**config.mk**
```make
export PLATFORM = ihp-sg13g2
export DESIGN_NAME = gpr_writeback
export DESIGN_NICKNAME = d
export VERILOG_FILES = /design/src/rtl/gpr_writeback.sv
export SDC_FILE = /design/constraint.sdc
export NUM_CORES = 1
export LEC_CHECK = 0
export ABC_CLOCK_PERIOD_IN_PS = 2400
export BUFFER_PORTS_ARGS = -buffer_cell sg13g2_buf_2
export CORE_MARGIN = 20
export CORE_UTILIZATION = 48
export CTS_CLUSTER_DIAMETER = 200
export DETAILED_ROUTE_END_ITERATION = 8
export GPL_TIMING_DRIVEN = 1
export PLACE_DENSITY = 0.77
export SYNTH_ARGS = -nofsm -noshare
export SYNTH_HDL_FRONTEND = slang
export SYNTH_SLANG_ARGS = --single-unit
```
**constraint.sdc**
```tcl
create_clock -name clk -period 2.4 [get_ports clk]
set_input_delay 0.48 -clock clk [delete_from_list [all_inputs] [get_ports clk]]
set_output_delay 0.48 -clock clk [all_outputs]
set_load 0.1 [all_outputs]
```
**src/rtl/gpr_writeback.sv**
```systemverilog
// gpr_writeback: merges ALU and LSU results into one registered GPR write per cycle and keeps
// a per-register busy scoreboard. Define GPR_WB_EARLY_CLEAR_EN to clear busy on the write-load edge.
`ifndef GPR_BITS
`define GPR_BITS 32
`endif
`ifndef GPR_ID_BITS
`define GPR_ID_BITS 5
`endif
`ifndef GPR_NUM
`define GPR_NUM 32
`endif

module gpr_writeback #(
  parameter int unsigned XLEN  = `GPR_BITS,
  parameter int unsigned ID_W  = `GPR_ID_BITS,
  parameter int unsigned NREGS = `GPR_NUM
) (
  input  logic            clk,
  input  logic            rst_n,
  input  logic            issue_valid,
  input  logic [ID_W-1:0] issue_rd,
  input  logic            alu_valid,
  input  logic [ID_W-1:0] alu_rd,
  input  logic [XLEN-1:0] alu_val,
  input  logic            lsu_valid,
  output logic            lsu_ready,
  input  logic [ID_W-1:0] lsu_rd,
  input  logic [XLEN-1:0] lsu_val,
  output logic            gpr_we,
  output logic [ID_W-1:0] gpr_write_id,
  output logic [XLEN-1:0] gpr_write_val,
  input  logic [ID_W-1:0] hz_id1,
  input  logic [ID_W-1:0] hz_id2,
  output logic            hz_busy1,
  output logic            hz_busy2
);
  localparam int unsigned NIDS = 2 ** ID_W;

  logic            buf_valid;
  logic [ID_W-1:0] buf_rd;
  logic [XLEN-1:0] buf_val;
  logic [NIDS-1:0] busy, busy_d;
  logic            lsu_hs;
  logic            we_d;
  logic [ID_W-1:0] id_d;
  logic [XLEN-1:0] val_d;
  logic            buf_load, buf_drain;
  logic            clr_en;
  logic [ID_W-1:0] clr_id;

  assign lsu_ready = !buf_valid;
  assign lsu_hs    = lsu_valid && lsu_ready;

  // ALU first, then the skid buffer, then a direct LSU handshake; rd=0 results vanish.
  always_comb begin
    we_d      = 1'b0;
    id_d      = gpr_write_id;
    val_d     = gpr_write_val;
    buf_load  = 1'b0;
    buf_drain = 1'b0;
    if (alu_valid) begin
      if (alu_rd != '0) begin
        we_d  = 1'b1;
        id_d  = alu_rd;
        val_d = alu_val;
      end
      buf_load = lsu_hs && (lsu_rd != '0);
    end else if (buf_valid) begin
      we_d      = 1'b1;
      id_d      = buf_rd;
      val_d     = buf_val;
      buf_drain = 1'b1;
    end else if (lsu_hs && (lsu_rd != '0)) begin
      we_d  = 1'b1;
      id_d  = lsu_rd;
      val_d = lsu_val;
    end
  end

`ifdef GPR_WB_EARLY_CLEAR_EN
  assign clr_en = we_d;
  assign clr_id = id_d;
`else
  assign clr_en = gpr_we;
  assign clr_id = gpr_write_id;
`endif

  // Set is applied after clear so a same-edge issue keeps the register busy.
  always_comb begin
    busy_d = busy;
    if (clr_en) busy_d[clr_id] = 1'b0;
    if (issue_valid && (issue_rd != '0) && (32'(issue_rd) < NREGS)) busy_d[issue_rd] = 1'b1;
  end

  always_ff @(posedge clk or negedge rst_n) begin
    if (!rst_n) begin
      gpr_we        <= 1'b0;
      gpr_write_id  <= '0;
      gpr_write_val <= '0;
      buf_valid     <= 1'b0;
      buf_rd        <= '0;
      buf_val       <= '0;
      busy          <= '0;
    end else begin
      gpr_we        <= we_d;
      gpr_write_id  <= id_d;
      gpr_write_val <= val_d;
      busy          <= busy_d;
      if (buf_load) begin
        buf_valid <= 1'b1;
        buf_rd    <= lsu_rd;
        buf_val   <= lsu_val;
      end else if (buf_drain) begin
        buf_valid <= 1'b0;
      end
    end
  end

  assign hz_busy1 = busy[hz_id1] && (hz_id1 != '0);
  assign hz_busy2 = busy[hz_id2] && (hz_id2 != '0);

endmodule

```
==> results of run 1 <==
==> state kept, by name, indices dropped and copies added, names as in the netlist <==
register,flops
busy,31
buf_val,32
gpr_we,1
gpr_write_val,32
buf_valid,1
gpr_write_id,5
buf_rd,5
==> report_power, final <==
part / switching [uW] / total [uW] / internal (uW)
registers: 226 / 3200 / 2970
logic: 677 / 1130 / 448
clock network: 496 / 1500 / 1000
==> area by class of cell <==
type / count / area share
Sequential cell: 107 / 0.436
Multi-Input combinational cell: 363 / 0.364
Timing Repair Buffer: 186 / 0.132
Clock buffer: 17 / 0.0623
Inverter: 6 / 0.00272
Clock inverter: 5 / 0.00226
==> placed cells by master (no fill, tap or decap), drive strengths merged <==
master  synthesis  layout
buf            40     203
dfrbpq        107     107
o21ai         103     103
mux2           77      77
nand2          45      45
a21oi          38      38
and2           36      36
mux4           15      15
inv             6      11
nor2b           9       9
nand3           7       7
nand2b          7       7
nor2            7       7
nor3            5       5
nand3b          3       3
nor4            3       3
a221oi          2       2
or4             2       2
or2             1       1
nand4           1       1
a22oi           1       1
and4            1       1
==> per-stage QoR <==
| stage | setup WS, ns | hold slack (ns) |
|---|---|---|
| detailed placement | 0.384 | 0.300 |
| floorplan | 0.0964 | 0.279 |
| finish | 0.381 | 0.313 |
| global placement | 0.426 | 0.299 |
| CTS | 0.379 | 0.309 |
| global route | 0.339 | 0.319 |
==> worst max path at each step <==
stage | from | to | slack, ns | cells after the start
floorplan | hz_id2[1] | hz_busy2 | 0.1 | 5
global placement | hz_id1[0] | hz_busy1 | 0.43 | 7
detailed placement | hz_id1[0] | hz_busy1 | 0.38 | 7
CTS | hz_id1[0] | hz_busy1 | 0.38 | 7
global route | hz_id1[0] | hz_busy1 | 0.34 | 7
finish | hz_id1[0] | hz_busy1 | 0.38 | 7
==> per-layer routing <==
metal,vias to the layer above,share of wire
Metal5,-,0.00090
Metal4,2,0.027
Metal3,106,0.45
Metal2,2059,0.52
Metal1,2268,-
==> worst max-delay path: cells and delay by family <==
family	cells	cell delay (ns)
AO/OA/AOI/OAI	1	0.08
buffers and inverters	3	0.51
multiplexers	1	0.27
AND/OR/NAND/NOR	2	0.21
==> cell families after synthesis <==
| logic type | share of synthesized area |
|---|---|
| compound gates | 0.130 |
| buf+inv | 0.0508 |
| flops | 0.517 |
| mux | 0.194 |
| simple gates | 0.108 |
==> impl_metrics.ini, run 1 <==
[clocking]
clkTransAtPathRegs_ns = 0.03
clock_path_buffers = 2
clk_latency_ns = 0.30
cts_tree = done
ctsResizeCount = 0
cts-htree-levels = 4
clock_sinks = 107
numCtsBuffers = 17
clockRootBuffer = buf_8
hold_buffers = 0
postCtsSetupRepairBufs = 0

[outcome]
violations = fanout limit
outcome = finished with violations

[timing]
maxSlewHeadroom = 0.820
max_freq_ghz = 0.495
setup_viol = 0
grt_setup_unrepaired = false
period_share = 0.841
hold_viol_final = 0
final_max_slew_viol_count = 0
fanout_violations = 1
tightest_slew_ns = 0.451
period_minus_slack_ns = 2.02
fin_skew_ns = 0.00831
setup_tns_ns = 0

[grt]
grt-ovfl-total = 0
metal3_usage = 0.131
grt_pass1_wl_microns = 31600
grt_use_metal4 = 0
grt_pass1_vias = 4587
grt_start_max_net_pins = 17
antenna_found_initial = 0
busiest_layer = Metal2
grt_usage = 0.0814
use_metal2 = 0.203

[routing]
drc = 0
wl_metal4_microns = 564
first_pass_iters = 4
wirelength_metal2_microns = 11000
metal3_length_microns = 9480
viasPerCell = 6.48
vias = 4435
routedWlPerCell_microns = 30.8
ant_nets = 0
first_iter_violations = 199
drt-total-wl_microns = 21000

[min_path]
min_to = busy[1]$_DFF_PN0_
hold_depth = 2
min_path_type = flop to flop
hold_path_startpoint = busy[1]$_DFF_PN0_

[cells_and_area]
syn_to_final_growth_pct = 18.6
insertedDiodeCount = 0
ff_latch_area_sq_mm = 0.00524
fin_nets = 775
finalNonFillerCells = 684
fillers = 1041
stdcell_area_sq_mm = 0.0120
drive_above_1_share = 0.221
utilization = 0.593
multiInputGateArea_sq_mm = 0.00438

[floorplanning]
pin_count = 135
initial_core_util = 0.500
die-area_sq_mm = 0.0343
die_y_microns = 185
die_w_microns = 185
taps = 0
rows = 37
core_area_sq_mm = 0.0203

[yosys]
synth_cell_types = 26
syn_area_sq_mm = 0.0101
synthDominantAreaCellType = dfrbpq_1
synth_seq_area_share = 0.517
yosysMostFrequentCell = dfrbpq_1
synth_top_area_frac = 0.517
synth_commonest_cells = dfrbpq_1 (107), o21ai_1 (103), mux2_1 (77), nand2_1 (45), a21oi_1 (38)
avgSynthCellArea_sq_um = 19.6
synth_cells = 516
ys.flop_type = dfrbpq_1
syn-num-nets = 610
ys_ff_latch = 107
yosys-top-cells-area = dfrbpq_1 (52%), mux2_1 (14%), o21ai_1 (9.2%)
ys.warnings.count = 1

[worst_setup_path]
critPathLaunchType = input pin
critical_path.cell_chain = buf_2 > buf_1 > mux4_1 > nor3_1 > o21ai_1 > and4_1 > buf_2
crit_path_end_kind = output port
regToRegStartpoint = buf_valid$_DFFE_PN0P_
reg2reg_setup_slack_ns = 0.95
slowest_delay_ns = 0.27
cp_common_cell = buf_2
critical_path_class = input pin to output port
worst_r2r_endpoint = gpr_write_val[24]$_DFFE_PN0P_
rr_worst_depth = 5
critPathSlowestCell = mux4_1
worstPathMaxFanout = 7
arrival_ns = 1.54
cp.required_ns = 1.92

[place]
gp_congestion = 0.570
place_inst = 662
place_area_sq_mm = 0.0112
portBuffers = 134
hpwlAfterDp_microns = 16900

[flow_run]
cap_viol_max_count = 0

[pwr]
p_per_area_mw_per_mm2 = 485
peakVddDrop_v = 0.00712
power.total_uw = 5830
power.leakage_uw = 0.601
No activity file was read; power rests on OpenSTA's default activity.
==> inputs of run 2 (changes only) <==
- ABC_AREA: default -> 1
- ABC_CLOCK_PERIOD_IN_PS: 2400 -> 1900
- PLACE_DENSITY: 0.77 -> 0.76
- clock period: 2.4 -> 1.9 ns (I/O delays scaled with it)
==> impl_metrics.ini, run 2 <==
[outcome]
outcome = finished with violations
violations = fanout limit

[timing]
setup_tns_ns = 0
period_share = 0.896
final_max_slew_viol_count = 0
fanout_violations = 1
grt_setup_unrepaired = false
fin_skew_ns = 0.0184
max_freq_ghz = 0.588
setup_viol = 0
period_minus_slack_ns = 1.70
tightest_slew_ns = 0.411
maxSlewHeadroom = 0.836
hold_viol_final = 0
holdWs_ns = 0.276

[routing]
ant_nets = 0
routedWlPerCell_microns = 25.0
drc = 0
first_pass_iters = 4
vias = 5217
first_iter_violations = 287
viasPerCell = 5.78
drt-total-wl_microns = 22600

[grt]
grt_pass1_wl_microns = 35400
metal3_usage = 0.140
grt_start_max_net_pins = 17
antenna_found_initial = 0
grt_pass1_vias = 5438
use_metal2 = 0.208
grt_usage = 0.0850
grt_use_metal4 = 0
busiest_layer = Metal2
grt-ovfl-total = 0

[clocking]
clock_path_buffers = 2
clockRootBuffer = buf_8
clk_latency_ns = 0.30
ctsResizeCount = 0
hold_buffers = 0
clock_sinks = 107
numCtsBuffers = 17
clkTransAtPathRegs_ns = 0.03
cts-htree-levels = 4
cts_tree = done
postCtsSetupRepairBufs = 0

[cells_and_area]
utilization = 0.586
insertedDiodeCount = 0
final_common_cell = nand2_1
syn_to_final_growth_pct = 16.8
reg_top3 = buf_val (32), gpr_write_val (32), busy (31)
fin_nets = 993
drive_above_1_share = 0.181
layout_common_cells = nand2_1 (236), buf_2 (141), dfrbpq_1 (107)

[place]
portBuffers = 134
hpwlAfterDp_microns = 18400
gp_congestion = 0.587

[worst_setup_path]
crit_start = hz_id1[0]
regToRegStartpoint = buf_valid$_DFFE_PN0P_
critPathLaunchType = input pin
crit_path_end_kind = output port
worstPathMaxFanout = 8
critical_path_class = input pin to output port
arrival_ns = 1.32
cp.required_ns = 1.52

[yosys]
yosysMostFrequentCell = nand2_1
ys.warnings.count = 1
synthDominantAreaCellType = dfrbpq_1
syn-num-nets = 818
synth_cells = 724
synth_seq_area_share = 0.486
yosys-top-cells-area = dfrbpq_1 (49%), nand2_1 (16%), o21ai_1 (8.3%)
synth_top_area_frac = 0.486
ys_ff_latch = 107
ys.flop_type = dfrbpq_1
synth_commonest_cells = nand2_1 (236), dfrbpq_1 (107), o21ai_1 (99), nand3_1 (87), inv_1 (72)
syn_area_sq_mm = 0.0108
avgSynthCellArea_sq_um = 14.9
synth_cell_types = 23

[flow_run]
cap_viol_max_count = 0

[pwr]
power.total_uw = 7520
power.leakage_uw = 0.632
peakVddDrop_v = 0.0166
p_per_area_mw_per_mm2 = 597

[floorplanning]
die-area_sq_mm = 0.0361
die_w_microns = 190
core_area_sq_mm = 0.0215
taps = 0
initial_core_util = 0.502
rows = 38
pin_count = 135
die_y_microns = 190

[min_path]
min_path_type = input pin to flop
hold_path_startpoint = lsu_val[11]
-- run 2: layout make-up --
class,instances,area (sq um)
clock buffer,17,749
fill,1183,8910
clock inverter,5,27.2
sequential,107,5240
multi-input combinational,504,4460
timing repair buffer,196,1720
inverter,73,399
-- run 2: stage by stage --
| stage | cell area [sq um] | instances | setup slack, ns |
|---|---|---|---|
| 2_1_floorplan | 10800 | 724 | 0.185 |
| 3_3_place_gp | 11800 | 880 | 0.218 |
| 3_5_place_dp | 11800 | 880 | 0.204 |
| 4_1_cts | 12600 | 902 | 0.198 |
| 5_1_grt | 12600 | 902 | 0.0850 |
| 6_report | 12600 | 902 | 0.198 |
-- run 2: worst max-delay path, stage by stage --
cell and delay, ns:
buf_2 0.09, inv_1 0.12, buf_1 0.16, nand2_1 0.07, nand3_1 0.04, nand3_1 0.08
nand3_1 0.05, nand2_1 0.05, nand2_1 0.04, nand2_1 0.11, buf_16 0.13
-- run 2: kinds of logic (layout without fill, tap and decap cells) --
| group | count (synthesis) | in the layout | synth area share |
|---|---|---|---|
| mux | 35 | 35 | 0.0589 |
| buf+inv | 113 | 291 | 0.101 |
| compound gates | 110 | 110 | 0.0932 |
| simple gates | 359 | 359 | 0.261 |
| flops | 107 | 107 | 0.486 |
-- run 2: metal layers --
metal	vias up	routed length, microns
Metal2	2314	11500
Metal1	2790	-
Metal3	110	10400
Metal4	3	604
Metal5	-	14
-- run 2: final timing paths --
path	to	slack, ns	cells past startpoint
setup / recovery	hz_busy1	0.20	11
hold / removal	buf_val[11]$_DFFE_PN0P_	0.28	2
setup reg to reg	gpr_write_val[27]$_DFFE_PN0P_	0.60	7
hold reg to reg	busy[15]$_DFF_PN0_	0.29	2
max in group asynchronous	gpr_write_val[21]$_DFFE_PN0P_	1.11	3
min in group asynchronous	buf_rd[0]$_DFFE_PN0P_	0.41	2
-- run 2: report_power, final --
part           switching [uW]  internal (uW)
Sequential                268           3800
Combinational            1040            508
Clock                     630           1270
Total                    1940           5570
==> inputs of run 3 (changes only) <==
- CORE_UTILIZATION: 48 -> 50
- PLACE_DENSITY: 0.76 -> 0.79
==> impl_metrics.ini, run 3 (synthesis results as in run 2) <==
[pwr]
power.total_uw = 7500
comb_power_share = 0.208
netSwitchingFraction = 0.257
p_int_uw = 5570
power.leakage_uw = 0.603
p_per_area_mw_per_mm2 = 594
peakVddDrop_v = 0.0130
pwr-share-seq = 0.543
p_sw_uw = 1930
clkPwrFrac = 0.250

[min_path]
min_path_type = input pin to flop
hold_path_startpoint = lsu_val[4]
hold_depth = 2
min_to = buf_val[4]$_DFFE_PN0P_

[outcome]
outcome = finished with violations
violations = fanout limit

[grt]
grt_usage = 0.0882
grt_start_max_net_pins = 17
antenna_found_initial = 0
grt-ovfl-total = 0
grt_pass1_wl_microns = 34700
grt_pass1_vias = 5176

[clocking]
clock_sinks = 107
clockRootBuffer = buf_8
cts-htree-levels = 4
clock_path_buffers = 2
postCtsSetupRepairBufs = 0
clk_latency_ns = 0.29
hold_buffers = 0
cts_tree = done
ctsResizeCount = 0
clkTransAtPathRegs_ns = 0.03
numCtsBuffers = 17

[floorplanning]
pin_count = 135
taps = 0
die_y_microns = 187
rows = 38
core_area_sq_mm = 0.0210
initial_core_util = 0.513
die-area_sq_mm = 0.0349
die_w_microns = 187

[cells_and_area]
drive_above_1_share = 0.178
insertedDiodeCount = 0
final_common_cell = nand2_1
fin_nets = 997
layout_common_cells = nand2_1 (236), buf_2 (139), dfrbpq_1 (107)
syn_to_final_growth_pct = 17.1
reg_top3 = buf_val (32), gpr_write_val (32), busy (31)

[timing]
period_minus_slack_ns = 1.70
fanout_violations = 1
tightest_slew_ns = 0.442
fin_skew_ns = 0.00669
final_max_slew_viol_count = 0
grt_setup_unrepaired = false
max_freq_ghz = 0.589
maxSlewHeadroom = 0.824
setup_ws_ns = 0.202
setup_tns_ns = 0
setup_viol = 0
period_share = 0.893
hold_viol_final = 0

[routing]
viasPerCell = 5.78
first_iter_violations = 296
ant_nets = 0
wl_metal4_microns = 735
vias = 5238
wirelength_metal2_microns = 11900
drc = 0
drt-total-wl_microns = 22700
routedWlPerCell_microns = 25.0
metal3_length_microns = 10000
first_pass_iters = 4

[worst_setup_path]
worst_r2r_endpoint = gpr_write_val[4]$_DFFE_PN0P_
cp.required_ns = 1.52
reg2reg_setup_slack_ns = 0.58
rr_worst_depth = 7
critPathLaunchType = input pin
worstPathMaxFanout = 7
regToRegStartpoint = buf_valid$_DFFE_PN0P_
arrival_ns = 1.32
critical_path_class = input pin to output port
crit_path_end_kind = output port

[place]
pre_cts_slack_ns = 0.216
gp_congestion = 0.575
hpwlAfterDp_microns = 18600
portBuffers = 134

[flow_run]
cap_viol_max_count = 0
run 3: cell count changes in the layout (fill, tap and decap cells not counted), sizes merged:
cell,change
buf,+4
run 3: worst max-delay path by stage:
| stage | depth (start not counted) | end | slack [ns] | start |
|---|---|---|---|---|
| after global placement | 11 | hz_busy1 | 0.21 | hz_id1[0] |
| after floorplan | 10 | hz_busy2 | 0.19 | hz_id2[1] |
| after global routing | 11 | hz_busy1 | 0.1 | hz_id1[0] |
| after detailed placement | 11 | hz_busy2 | 0.22 | hz_id2[1] |
| final | 11 | hz_busy1 | 0.20 | hz_id1[0] |
| after CTS | 11 | hz_busy1 | 0.20 | hz_id1[0] |
run 3: layout make-up:
type / instances / area, sq um
Clock buffer: 17 / 749
Timing Repair Buffer: 200 / 1760
Sequential cell: 107 / 5240
Inverter: 73 / 399
Multi-Input combinational cell: 504 / 4460
Clock inverter: 5 / 27.2
Fill cell: 1126 / 8400
run 3: per-layer routing:
metal / track usage / vias to the layer above / share of wire
Metal5: 0 / - / 0
Metal4: 0.000780 / 0 / 0.032
Metal3: 0.140 / 135 / 0.44
Metal2: 0.222 / 2311 / 0.53
Metal1: - / 2792 / -
run 3: worst max-delay path: stages:
cell and delay, ns:
buf_2 0.09, inv_1 0.11, buf_1 0.16, nand2_1 0.08, nand3_1 0.04, nand3_1 0.09, nand3_1 0.05, nand2_1 0.05
nand2_1 0.04, nand2_1 0.11, buf_16 0.12
run 3: power by group through the flow:
stage | logic (uW) | clock network [uW] | registers (uW)
global route | 1700 | 1980 | 4120
floorplan | 790 | 0 | 4400
finish | 1560 | 1870 | 4070
detailed placement | 1550 | 0 | 4090
global placement | 1530 | 0 | 4080
CTS | 1560 | 1900 | 4070
run 3: stage by stage:
stage | instance area (sq um) | hold WS [ns] | cells | utilization
final | 12600 | 0.288 | 906 | 0.601
after global routing | 12600 | 0.254 | 906 | 0.601
after CTS | 12600 | 0.269 | 906 | 0.601
after detailed placement | 11900 | 0.282 | 884 | 0.564
after global placement | 11900 | 0.280 | 884 | 0.564
after floorplan | 10800 | 0.266 | 724 | -
